**src/rtl/hdmi_rx_align_ctrl.sv**
```systemverilog
// TMDS word aligner: steps the deserializer one bit at a time until a run of control tokens is found.
// Latency: outputs are registered, one cycle after the sampled word. Backpressure: none; words are sampled only when word_valid is high.
module hdmi_rx_align_ctrl #(
  parameter int SEARCH_WORDS = 1024,
  parameter int SLIP_SETTLE  = 4,
  parameter int LOCK_TOKENS  = 16,
  parameter int LOSS_WORDS   = 4096
) (
  input  logic       clk,
  input  logic       rst_n,
  input  logic       enable,
  input  logic       word_valid,
  input  logic [9:0] tmds_word,
  output logic       bitslip,
  output logic       locked,
  output logic [3:0] slip_count,
  output logic       align_err,
  output logic       token_seen
);

  localparam int WCW = $clog2(SEARCH_WORDS) + 1;
  localparam int SCW = $clog2(SLIP_SETTLE) + 1;
  localparam int RCW = $clog2(LOCK_TOKENS) + 1;
  localparam int LCW = $clog2(LOSS_WORDS) + 1;

  localparam logic [WCW-1:0] WORD_MAX   = WCW'(SEARCH_WORDS);
  localparam logic [SCW-1:0] SETTLE_MAX = SCW'(SLIP_SETTLE);
  localparam logic [RCW-1:0] RUN_MAX    = RCW'(LOCK_TOKENS);
  localparam logic [LCW-1:0] LOSS_MAX   = LCW'(LOSS_WORDS);

  typedef enum logic [2:0] {IDLE, SEARCH, SLIP, SETTLE, LOCKED} state_e;

  state_e         state_q, state_d;
  logic [WCW-1:0] word_cnt_q, word_cnt_d, word_inc;
  logic [SCW-1:0] settle_cnt_q, settle_cnt_d, settle_inc;
  logic [RCW-1:0] run_cnt_q, run_cnt_d, run_inc;
  logic [LCW-1:0] loss_cnt_q, loss_cnt_d, loss_inc;
  logic [3:0]     slip_count_q, slip_count_d;
  logic           bitslip_q, bitslip_d;
  logic           locked_q, locked_d;
  logic           align_err_q, align_err_d;
  logic           token_seen_q, token_seen_d;
  logic           is_token, tok_vld;

  assign is_token = (tmds_word == 10'h354) || (tmds_word == 10'h0AB) ||
                    (tmds_word == 10'h154) || (tmds_word == 10'h2AB);
  assign tok_vld  = word_valid && is_token;

  // All counters hold at their terminal value instead of wrapping.
  assign word_inc   = (word_cnt_q == WORD_MAX)     ? word_cnt_q   : word_cnt_q + WCW'(1);
  assign settle_inc = (settle_cnt_q == SETTLE_MAX) ? settle_cnt_q : settle_cnt_q + SCW'(1);
  assign run_inc    = (run_cnt_q == RUN_MAX)       ? run_cnt_q    : run_cnt_q + RCW'(1);
  assign loss_inc   = (loss_cnt_q == LOSS_MAX)     ? loss_cnt_q   : loss_cnt_q + LCW'(1);

  always_comb begin
    state_d      = state_q;
    word_cnt_d   = word_cnt_q;
    settle_cnt_d = settle_cnt_q;
    run_cnt_d    = run_cnt_q;
    loss_cnt_d   = loss_cnt_q;
    slip_count_d = slip_count_q;
    locked_d     = locked_q;
    align_err_d  = align_err_q;
    bitslip_d    = 1'b0;
    token_seen_d = tok_vld && ((state_q == SEARCH) || (state_q == SLIP) || (state_q == LOCKED));

    if (!enable) begin
      state_d      = IDLE;
      word_cnt_d   = '0;
      settle_cnt_d = '0;
      run_cnt_d    = '0;
      loss_cnt_d   = '0;
      slip_count_d = 4'd0;
      locked_d     = 1'b0;
      align_err_d  = 1'b0;
    end else begin
      case (state_q)
        IDLE: begin
          state_d    = SEARCH;
          word_cnt_d = '0;
          run_cnt_d  = '0;
        end
        SEARCH: begin
          if (word_valid) begin
            word_cnt_d = word_inc;
            run_cnt_d  = is_token ? run_inc : '0;
            // A lock on the same word that exhausts the search window takes priority.
            if (is_token && (run_inc == RUN_MAX)) begin
              state_d    = LOCKED;
              locked_d   = 1'b1;
              loss_cnt_d = '0;
            end else if (word_inc == WORD_MAX) begin
              state_d   = SLIP;
              bitslip_d = 1'b1;
            end
          end
        end
        SLIP: begin
          state_d      = SETTLE;
          settle_cnt_d = '0;
          if (slip_count_q == 4'd9) begin
            slip_count_d = 4'd0;
            align_err_d  = 1'b1;
          end else begin
            slip_count_d = slip_count_q + 4'd1;
          end
        end
        SETTLE: begin
          if (settle_inc == SETTLE_MAX) begin
            state_d      = SEARCH;
            settle_cnt_d = '0;
            word_cnt_d   = '0;
            run_cnt_d    = '0;
          end else begin
            settle_cnt_d = settle_inc;
          end
        end
        LOCKED: begin
          if (word_valid) begin
            if (is_token) begin
              loss_cnt_d = '0;
            end else if (loss_inc == LOSS_MAX) begin
              state_d    = SEARCH;
              locked_d   = 1'b0;
              loss_cnt_d = '0;
              word_cnt_d = '0;
              run_cnt_d  = '0;
            end else begin
              loss_cnt_d = loss_inc;
            end
          end
        end
        default: state_d = IDLE;
      endcase
    end
  end

  always_ff @(posedge clk or negedge rst_n) begin
    if (!rst_n) begin
      state_q      <= IDLE;
      word_cnt_q   <= '0;
      settle_cnt_q <= '0;
      run_cnt_q    <= '0;
      loss_cnt_q   <= '0;
      slip_count_q <= 4'd0;
      bitslip_q    <= 1'b0;
      locked_q     <= 1'b0;
      align_err_q  <= 1'b0;
      token_seen_q <= 1'b0;
    end else begin
      state_q      <= state_d;
      word_cnt_q   <= word_cnt_d;
      settle_cnt_q <= settle_cnt_d;
      run_cnt_q    <= run_cnt_d;
      loss_cnt_q   <= loss_cnt_d;
      slip_count_q <= slip_count_d;
      bitslip_q    <= bitslip_d;
      locked_q     <= locked_d;
      align_err_q  <= align_err_d;
      token_seen_q <= token_seen_d;
    end
  end

  assign bitslip    = bitslip_q;
  assign locked     = locked_q;
  assign slip_count = slip_count_q;
  assign align_err  = align_err_q;
  assign token_seen = token_seen_q;

endmodule

```
**config.mk**
```make
export PLATFORM = ihp-sg13g2
export DESIGN_NAME = hdmi_rx_align_ctrl
export DESIGN_NICKNAME = d
export VERILOG_FILES = /design/src/rtl/hdmi_rx_align_ctrl.sv
export SDC_FILE = /design/constraint.sdc
export NUM_CORES = 1
export LEC_CHECK = 0
export BUFFER_PORTS_ARGS = -buffer_cell sg13g2_buf_2
export CORE_MARGIN = 35
export CORE_UTILIZATION = 50
export DETAILED_ROUTE_END_ITERATION = 7
export PLACE_DENSITY = 0.72
export SLEW_MARGIN = 0
export SYNTH_ARGS = -nofsm -noshare
export SYNTH_HDL_FRONTEND = slang
export SYNTH_SLANG_ARGS = --single-unit
```
**constraint.sdc**
```tcl
create_clock -name clk -period 1.81 [get_ports clk]
set_input_delay 0.2715 -clock clk [delete_from_list [all_inputs] [get_ports clk]]
set_output_delay 0.2715 -clock clk [all_outputs]
set_load 0.03 [all_outputs]
```
## Word-level counts from Yosys, hierarchy flattened

Cells that the tools add are included.
Widths: inputs -> output; s select.

- Add/subtract/negate cells: 5
- Equality and inequality tests: 29
- Muxes and demuxes: 56
- Reduce and logical (&&, ||, !) cells: 14

Operators with widths:

| kind | count |
|---|---|
| $mux 13 | 7 |
| $mux 11 | 7 |
| $pmux 11 s4 | 1 |
| $mux 5 | 8 |
| $mux 3 | 11 |
| $eq 13x13->1 const B | 2 |
| $pmux 13 s2 | 1 |
| $eq 11x11->1 const B | 2 |
| $eq 10x10->1 const B | 2 |
| $pmux 5 s4 | 1 |
| $reduce_and 6->1 | 3 |
| $pmux 3 s5 | 1 |
| $mux 1 | 14 |
| $add 13x1->13 const B | 1 |
| $mux 4 | 3 |
| $ne 3x3->1 const B | 4 |
| $add 11x1->11 const B | 1 |
| $eq 10x8->1 const B | 1 |
| $eq 10x9->1 const B | 1 |
| $eq 5x5->1 const B | 2 |
| $eq 3x3->1 const B | 3 |
| $eq 3x2->1 const B | 2 |
| $ne 3x1->1 const B | 2 |
| $ne 3x2->1 const B | 2 |
| 15 further kinds | 22 |

- Register bits after elaboration: 43
- Input bits: 14
- Output and inout bits: 8

## Depth between registers and ports, before layout

Gate-level depths: netlist (run 1).

- Word-level depth: 9
- Mapped depth: 9
- Mapped depth without buffers: 6

## Worst setup path after synthesis (run 1)

No wires, ideal clock.

- Path type: reg-to-reg
- From: register loss_cnt_q[0]
- To: register word_cnt_q[2]
- Setup time: 0.123 ns
- Data arrival time: 1.365 ns
- Setup slack: 0.323 ns
- Stages on the path, launching flop included: 8
- Path buffers: 1
- Period minus slack after synthesis: 1.487 ns
- Path through: dfrbpq_1 -> nand3_1 -> nor4_2 -> mux2_2 -> or4_2 -> buf_8 -> a22oi_1 -> o21ai_1

- Cells in the longest elaborated chain, start to end: 5

Ends and longest elaborated chain:

| element | RTL line | source |
|---|---|---|
| from (decl) | 37 | `logic [LCW-1:0] loss_cnt_q, loss_cnt_d, loss_inc;` |
| from (signal assigned) | 155 | `loss_cnt_q <= loss_cnt_d;` |
| $add 13x1->13 or $eq 13x13->1 (tied branches) | 53 | `assign loss_inc = (loss_cnt_q == LOSS_MAX) ? loss_cnt_q : loss_cnt_q + LCW'(1);` |
| $mux 13 (*) | 53 |  |
| $eq 13x13->1 (*) | 122 | `end else if (loss_inc == LOSS_MAX) begin` |
| $ne 3x2->1 (no source line) (*) | n/a |  |
| $reduce_and 6->1 (no source line) (*) | n/a |  |
| to (signal assigned) | 152 | `word_cnt_q <= word_cnt_d;` |
| to (decl) | 34 | `logic [WCW-1:0] word_cnt_q, word_cnt_d, word_inc;` |

Every way passes the cells marked *; elsewhere a longest branch is shown, timed or not.
A chain may end at the register's enable or synchronous reset.

## Worst setup path in the final report (run 1)

- From: register loss_cnt_q[2]
- To: register run_cnt_q[3]

- Cells in the longest elaborated chain, start to end: 5

Ends and longest elaborated chain:

| element | RTL line | source |
|---|---|---|
| $add 13x1->13 or $eq 13x13->1 (tied branches) | 53 |  |
| $mux 13 (*) | 53 |  |
| $eq 13x13->1 (*) | 122 |  |
| $ne 3x2->1 (no source line) (*) | n/a |  |
| $reduce_and 6->1 (no source line) (*) | n/a |  |
| to (signal assigned) | 154 | `run_cnt_q <= run_cnt_d;` |
| to (decl) | 36 | `logic [RCW-1:0] run_cnt_q, run_cnt_d, run_inc;` |

Marks and branches as above.

==> impl_results.md, run 1 <==
* DRT antenna net count at 0
* Mapped Avg Cell Area at 14.33 um2
* Post-route design area at 5365 um2
* Post-synthesis mux area share at 1.867%
* Slew headroom at 83.85%
* FF-to-FF setup slack at 0.14 ns
* Hold Crit Class: primary input to flip-flop
* Tap cells at 0
* Worst Reg-to-Reg Cells at 7
* Clk sinks at 43
* Worst skew pair latency at 0.23 ns
* Final Setup Violations at 0
* Die Footprint at 28750 um2
* Post-Route Setup TNS at 0 ns
* Final Net Count at 404
* CP Launch Type: flip-flop
* Metal2 Wirelength at 4901 um
* CTS H-Tree Depth at 3
* CP endpoint kind: flip-flop
* Simple-gate share of the synthesized area at 31.52%
* TritonCTS Buffers at 9
* Fmax at 599.3 MHz
* Largest net degree at the start of global routing at 9
* RePlAce Congestion at 0.4652
* Worst Path Class, Setup: flip-flop to flip-flop
* Initial Util at 52.79%
* DRC at 0
* Initial antenna violation count at 0
* Die width at 169.6 um
* Wire length on Metal3 at 4179 um
* WP data arrival at 1.78 ns
* Synth top area share at 42.50%
* Hold buffers post-CTS at 0
* Worst Setup SP: loss_cnt_q[2]
* CTS tree: done
* Yosys Warn Count at 1
* Global-route wire length before repair at 14770 um
* Cell accounting for the most synthesized area: dfrbpq_1
* Routed vias/inst at 6.618
* Longest Clk Path Bufs at 2
* Grt total ovfl at 0
* #FFs+latches synth at 43
* Total track usage at 4.309%
* Dpl cell area at 5207 um2
* Setup ws final at 0.1413 ns
* Mapped cell area at 4957 um2
* Status: complete, no violations
* Post-layout min period at 1.669 ns
* Slew @ Worst Pin at 0.4048 ns
* XOR/XNOR Fraction of Synth Area at 0.8786%
* Max Cap Viol at 0
* Seq/Total Area, Yosys at 42.50%
* DR iter-0 viols at 184
* # Post-CTS Setup Buffers at 0
* WL/cell at 23.66 um
* Input/output buffers at 20
* P_leak at 0.2718 uW
* CTS root buf: buf_4
* Syn Inst Count at 346
* Post-Place Cells at 379
* R2r startpoint: loss_cnt_q[2]
* Worst Hold Launch: enable
* Die span in y at 169.6 um
* Final WL at 9300 um
* Critical R2R Capture: run_cnt_q[3]
* Compound-Gate Fraction of Synth Area at 17.78%
* Max-fanout violation count at 0
* Syn Nets at 360
* Core area at 9390 um2
* Routed wl Metal4 at 205 um
* CP max FO at 8
* Worst-path clk slew at 0.05 ns
* Top Ports at 22
* Power Density at 417.0 nW/um2
* Fin cells at 393
* Row cnt at 25
* HPWL after DPL at 7072 um
* Worst Hold Path EP: slip_count[2]
* Crit share post-route at 92.19%
* Hold Crit Depth at 2
* Final Slew Violations at 0
* Final hold viol count at 0
* Worst EP required at 1.92 ns
* Ratio of cells with drive above 1 in the final layout at 9.924%
* Maximum VDD drop at 3.032 mV
* Area growth from synthesis to layout at 8.236%
* Pre-Repair DR Iteration Count at 4
* Vias at 2601
* Vias in the first global route at 2535
* RSZ-0062 raised after global routing: false
* PostCTS Resize Cnt at 0
* Post-synth cell types at 34
* Post-Route Skew at 0.006364 ns
* Combinational family with the most area after synthesis: simple AND/OR/NAND/NOR gates
* Post-place setup slack at 0.1435 ns
* Most area-consuming cells after synthesis: dfrbpq_1 43%, o21ai_1 9.7%, nor2_1 4.4%
* Antenna cells at 0
## cell usage after synthesis
cell	number
a21o_1	8
a21oi_1	13
a21oi_2	1
a221oi_1	1
a22oi_1	14
and2_1	5
and3_1	4
and4_1	3
buf_1	7
buf_2	6
buf_4	1
buf_8	1
dfrbpq_1	43
inv_1	22
inv_2	1
mux2_1	4
mux2_2	1
nand2_1	25
nand2b_1	12
nand3_1	22
nand3b_1	2
nand4_1	10
nor2_1	30
nor2_2	1
nor2b_1	13
nor3_1	18
nor3_2	1
nor4_1	9
nor4_2	2
o21ai_1	53
or2_1	3
or4_1	6
or4_2	1
xnor2_1	3
## registers in the layout, summed over array words and instances, names as in the netlist
| signal | cells |
|---|---|
| bitslip | 1 |
| locked | 1 |
| token_seen | 1 |
| settle_cnt_q | 3 |
| slip_count | 4 |
| align_err | 1 |
| loss_cnt_q | 13 |
| word_cnt_q | 11 |
| run_cnt_q | 5 |
| state_q | 3 |
## power breakdown
| part | internal [uW] | switching [uW] | total [uW] |
|---|---|---|---|
| combinational | 161 | 264 | 425 |
| clock | 191 | 224 | 415 |
| sequential | 1350 | 48.5 | 1400 |
## per-layer routing
metal   track usage, %  vias up  part of all wire (%)
Metal5               0        -                  0.15
Metal3           7.009       49                    45
Metal4               0        2                   2.2
Metal1               -     1361                     -
Metal2           10.59     1189                    53
## metrics by stage
step                hold slack [ns]  utilization (%)  total power, uW
floorplan                    0.2571                -             1712
global placement             0.2725            55.46             1819
detailed placement           0.2783            55.46             1833
CTS                          0.2255            57.14             2243
global route                 0.2218            57.14             2327
finish                       0.2382            57.14             2237
## how the worst max path moves through the flow
stage / end / slack [ns]
final: run_cnt_q[3] / 0.14
after global routing: word_cnt_q[5] / 0.00006
after CTS: word_cnt_q[6] / 0.16
after detailed placement: loss_cnt_q[7] / 0.14
after global placement: loss_cnt_q[5] / 0.16
after floorplan: word_cnt_q[2] / 0.32
## cell type report
class	count	area, um2
sequential	43	2107
timing repair buffer	48	393.7
clock buffer	9	130.6
clock inverter	5	27.22
inverter	23	127.0
fill	518	4024
multi-input combinational	265	2580
## cell families after synthesis
logic type | count (synthesis)
simple gates | 167
xor+xnor | 3
mux | 5
flops | 43
compound gates | 90
buf+inv | 38
## critical path, cell delays in order, from the launching register on
cell,delay [ns]
dfrbpq_1,0.24
nand3_1,0.20
nor4_2,0.22
mux2_2,0.25
or4_2,0.34
buf_4,0.13
a22oi_1,0.10
o21ai_1,0.08
## cells in the final DEF, fill, tap and decap left out, drive strengths merged
cell,count
a221oi,1
dfrbpq,43
nor2,31
and4,3
and3,4
and2,5
nand4,10
or4,7
nand2b,12
or2,3
o21ai,53
nand2,25
buf,57
mux2,5
inv,28
nor2b,13
nor3,19
nor4,11
nand3b,2
a22oi,14
a21o,8
xnor2,3
nand3,22
a21oi,14
No activity file was read; power rests on OpenSTA's default activity.
==> run 2, diff against run 1 <==
Clock period 1.81 ns to 2 ns, I/O delays scaled along.
==> impl_results.md, run 2 (synthesis results as in run 1) <==
* Ratio of cells with drive above 1 in the final layout at 9.620%
* Post-Place Cells at 381
* Worst Hold Path EP: loss_cnt_q[12]
* Largest delay share family, worst path: simple AND/OR/NAND/NOR gates
* CTS H-Tree Depth at 3
* Worst-path clk slew at 0.05 ns
* Core area at 9390 um2
* # Post-CTS Setup Buffers at 0
* Worst Path Class, Setup: flip-flop to flip-flop
* Pre-Repair DR Iteration Count at 4
* Crit share post-route at 85.41%
* CTS root buf: buf_4
* Grt total ovfl at 0
* Post-Route Setup TNS at 0 ns
* Final Net Count at 406
* Antenna cells at 0
* Final WL at 9410 um
* Post-Route Skew at 0.006735 ns
* Largest net degree at the start of global routing at 9
* CP bufs+invs at 1
* Fin cells at 395
* DRT antenna net count at 0
* Vias at 2628
* CTS tree: done
* Max Cap Viol at 0
* Tap cells at 0
* Critical-path top delay cell: or4_2
* Slew @ Worst Pin at 0.4100 ns
* Max-fanout violation count at 0
* RSZ-0062 raised after global routing: false
* Commonest non-fill, non-tap cell in the layout: o21ai_1
* R2r startpoint: loss_cnt_q[2]
* Final Setup Violations at 0
* Routed vias/inst at 6.653
* RePlAce Congestion at 0.4695
* FF-to-FF setup slack at 0.29 ns
* Final hold viol count at 0
* Input/output buffers at 20
* Largest stage delay on the critical path at 0.33 ns
* Crit-path cells: nand3_1 -> nor4_2 -> mux2_2 -> or4_2 -> buf_1 -> a22oi_1 -> o21ai_1
* Top Ports at 22
* CP endpoint kind: flip-flop
* Max reg flops at 13
* Hold Crit Depth at 2
* Total track usage at 4.374%
* Slew headroom at 83.65%
* HPWL after DPL at 7268 um
* Area growth from synthesis to layout at 8.675%
* Vias in the first global route at 2477
* Top Registers: loss_cnt_q x13, word_cnt_q x11, run_cnt_q x5
* Post-layout min period at 1.708 ns
* Hold Crit Class: flip-flop to flip-flop
* Initial Util at 52.79%
* Fmax at 585.4 MHz
* Die width at 169.6 um
* Global-route wire length before repair at 14900 um
* WP data arrival at 1.82 ns
* Worst EP required at 2.11 ns
* DRC at 0
* Longest Clk Path Bufs at 2
* Commonest non-fill, non-tap cells in the layout: 53 x o21ai_1, 43 x dfrbpq_1, 30 x nor2_1
* CP Launch Type: flip-flop
* Final Slew Violations at 0
* Reg with most FFs: loss_cnt_q
* WL/cell at 23.82 um
* Die span in y at 169.6 um
* Die Footprint at 28750 um2
* DR iter-0 viols at 155
* Status: complete, no violations
* Initial antenna violation count at 0
* Worst skew pair latency at 0.23 ns
* CP max FO at 8
* P_leak at 0.2733 uW
* Power Density at 376.0 nW/um2
* PostCTS Resize Cnt at 0
* Critical R2R Capture: run_cnt_q[2]
* Maximum VDD drop at 14.03 mV
* TritonCTS Buffers at 9
* Hold buffers post-CTS at 0
* Clk sinks at 43
* Critical path depth at 7
* Worst Hold Launch: loss_cnt_q[12]
* Row cnt at 25
* Worst Reg-to-Reg Cells at 7
-- run 2: changes by cell type in the layout (fill, tap and decap cells not counted), sizes merged --
cell | previous run | this run
buf | 57 | 59
-- run 2: cell type report --
type / instances / area, um2
clock inverters: 5 / 27.22
inverters: 23 / 127.0
flip-flops and latches: 43 / 2107
clock buffers: 9 / 130.6
fillers: 524 / 4003
repair buffers: 50 / 415.5
multi-input cells: 265 / 2580
-- run 2: report_power, final --
group | internal [uW] | switching, uW
logic | 146 | 238
clock network | 173 | 207
registers | 1220 | 41.2
total | 1540 | 487
-- run 2: through the flow --
step / setup WS [ns] / utilization [%] / hold slack, ns / area (um2) / power [uW]
5_1_grt: 0.1925 / 57.37 / 0.3042 / 5387 / 2112
3_3_place_gp: 0.3344 / 55.69 / 0.2683 / 5229 / 1646
4_1_cts: 0.2924 / 57.37 / 0.2998 / 5387 / 2033
3_5_place_dp: 0.3044 / 55.69 / 0.2859 / 5229 / 1656
6_report: 0.2919 / 57.37 / 0.3008 / 5387 / 2026
2_1_floorplan: 0.5125 / - / 0.2571 / 4957 / 1550
-- run 2: how the worst max path moves through the flow --
| stage | from | endpoint |
|---|---|---|
| after global routing | loss_cnt_q[2] | run_cnt_q[2] |
| after detailed placement | loss_cnt_q[2] | word_cnt_q[2] |
| final | loss_cnt_q[2] | run_cnt_q[2] |
| after global placement | tmds_word[1] | loss_cnt_q[4] |
| after floorplan | loss_cnt_q[0] | word_cnt_q[2] |
| after CTS | loss_cnt_q[2] | run_cnt_q[2] |
-- run 2: worst min-delay path: stages, from the launching register on --
cell and delay (ns):
dfrbpq_1 0.18, inv_1 0.05, a21oi_1 0.04
-- run 2: per-layer routing --
metal	routed length, um	GRT usage (%)	up-vias
Metal1	-	-	1359
Metal2	5001	10.99	1200
Metal3	4087	6.839	67
Metal4	294	0.1071	2
Metal5	26	0	-
==> run 3, diff against run 2 <==
Clock period 2 ns to 1.7 ns, I/O delays scaled along.
==> impl_results.md, run 3 (synthesis results as in run 1) <==
* Commonest non-fill, non-tap cell in the layout: o21ai_1
* FF-to-FF setup slack at 0.16 ns
* Worst-path clk slew at 0.05 ns
* Reg with most FFs: loss_cnt_q
* P_leak at 0.2709 uW
* RSZ-0062 raised after global routing: false
* Crit share post-route at 90.82%
* WP data arrival at 1.66 ns
* Vias at 2612
* Hold Crit Class: primary input to flip-flop
* Max Cap Viol at 0
* Power Density at 440.9 nW/um2
* Initial antenna violation count at 0
* Setup ws final at 0.1561 ns
* Longest Clk Path Bufs at 2
* Final Setup Violations at 0
* Maximum VDD drop at 4.336 mV
* Slew @ Worst Pin at 0.3368 ns
* CP max FO at 8
* CTS tree: done
* Worst Hold Launch: enable
* Worst Setup SP: loss_cnt_q[2]
* CP bufs+invs at 1
* PostCTS Resize Cnt at 0
* Tap cells at 0
* Grt total ovfl at 0
* CTS H-Tree Depth at 3
* Slew headroom at 86.57%
* Antenna cells at 0
* Max reg flops at 13
* Core area at 9390 um2
* Status: complete, no violations
* Total track usage at 4.204%
* Hold Crit Depth at 2
* Final hold viol count at 0
* Max-fanout violation count at 0
* Post-layout min period at 1.544 ns
* Die span in y at 169.6 um
* Top Ports at 22
* Pre-Repair DR Iteration Count at 4
* R2r startpoint: loss_cnt_q[2]
* Worst Path Class, Setup: flip-flop to flip-flop
* Post-Route Skew at 0.005423 ns
* Top Registers: loss_cnt_q x13, word_cnt_q x11, run_cnt_q x5
* DRT antenna net count at 0
* Initial Util at 52.79%
* Largest delay share family, worst path: simple AND/OR/NAND/NOR gates
* Input/output buffers at 20
* Critical-path top delay cell: or4_2
* Ratio of cells with drive above 1 in the final layout at 10.53%
* Post-place setup slack at 0.1350 ns
* Worst Reg-to-Reg Cells at 7
* Die Footprint at 28750 um2
* Die width at 169.6 um
* RePlAce Congestion at 0.4653
* TritonCTS Buffers at 9
* Row cnt at 25
* Vias in the first global route at 2480
* Fmax at 647.7 MHz
* Critical R2R Capture: word_cnt_q[2]
* Final Net Count at 410
* Worst Hold Path EP: slip_count[2]
* Routed vias/inst at 6.546
* Final Core Density at 57.82%
* Commonest non-fill, non-tap cells in the layout: 53 x o21ai_1, 43 x dfrbpq_1, 30 x nor2_1
* Crit-path cells: nand3_1 -> nor4_2 -> mux2_2 -> or4_2 -> buf_4 -> a22oi_1 -> o21ai_1
* CTS root buf: buf_4
* Largest stage delay on the critical path at 0.33 ns
* WL/cell at 22.44 um
* Clk sinks at 43
* Final Slew Violations at 0
* Area growth from synthesis to layout at 9.517%
* Largest net degree at the start of global routing at 9
* Post-Route Setup TNS at 0 ns
* CP endpoint kind: flip-flop
* DRC at 0
* Worst skew pair latency at 0.23 ns
* Global-route wire length before repair at 14410 um
* Final WL at 8952 um
* DR iter-0 viols at 145
* CP Launch Type: flip-flop
* Worst EP required at 1.82 ns
* HPWL after DPL at 6746 um
[run 3: final cells by class]
| class | instances | area (um2) |
|---|---|---|
| Clock buffer | 9 | 130.6 |
| Clock inverter | 5 | 27.22 |
| Fill cell | 510 | 3961 |
| Inverter | 23 | 127.0 |
| Multi-Input combinational cell | 265 | 2580 |
| Sequential cell | 43 | 2107 |
| Timing Repair Buffer | 54 | 457.2 |
[run 3: worst max path at each step]
stage                    endpoint  slack, ns  cells past startpoint
floorplan           word_cnt_q[2]       0.21                      7
CTS                 word_cnt_q[5]       0.15                      7
global route        word_cnt_q[5]       0.05                      8
detailed placement  loss_cnt_q[8]       0.13                      9
finish              word_cnt_q[2]       0.16                      7
global placement    word_cnt_q[1]       0.13                      8
[run 3: where the power goes]
group | switching [uW] | internal [uW] | total, uW
Clock | 240 | 204 | 444
Sequential | 54.8 | 1440 | 1490
Combinational | 273 | 187 | 460
[run 3: layer usage]
| layer | up-vias | wire length (um) | global-route usage, % |
|---|---|---|---|
| Metal1 | 1372 | - | - |
| Metal2 | 1166 | 4552 | 10.27 |
| Metal3 | 74 | 4039 | 6.887 |
| Metal4 | 0 | 360 | 0 |
| Metal5 | - | 0 | 0 |
[run 3: metrics by stage]
stage / hold WS, ns / instance area, um2 / instances / total power [uW]
after detailed placement: 0.2750 / 5249 / 382 / 1965
after global routing: 0.2234 / 5429 / 399 / 2494
final: 0.2333 / 5429 / 399 / 2394
after CTS: 0.2176 / 5407 / 396 / 2407
after floorplan: 0.2571 / 4957 / 346 / 1823
after global placement: 0.2698 / 5249 / 382 / 1956
[run 3: timing repair]
item | CTS | global route
setup buffers | 0 | 3
hold buffers | 0 | 0
hold endpoints to repair | 0 | 0
setup endpoints to repair | 0 | 1
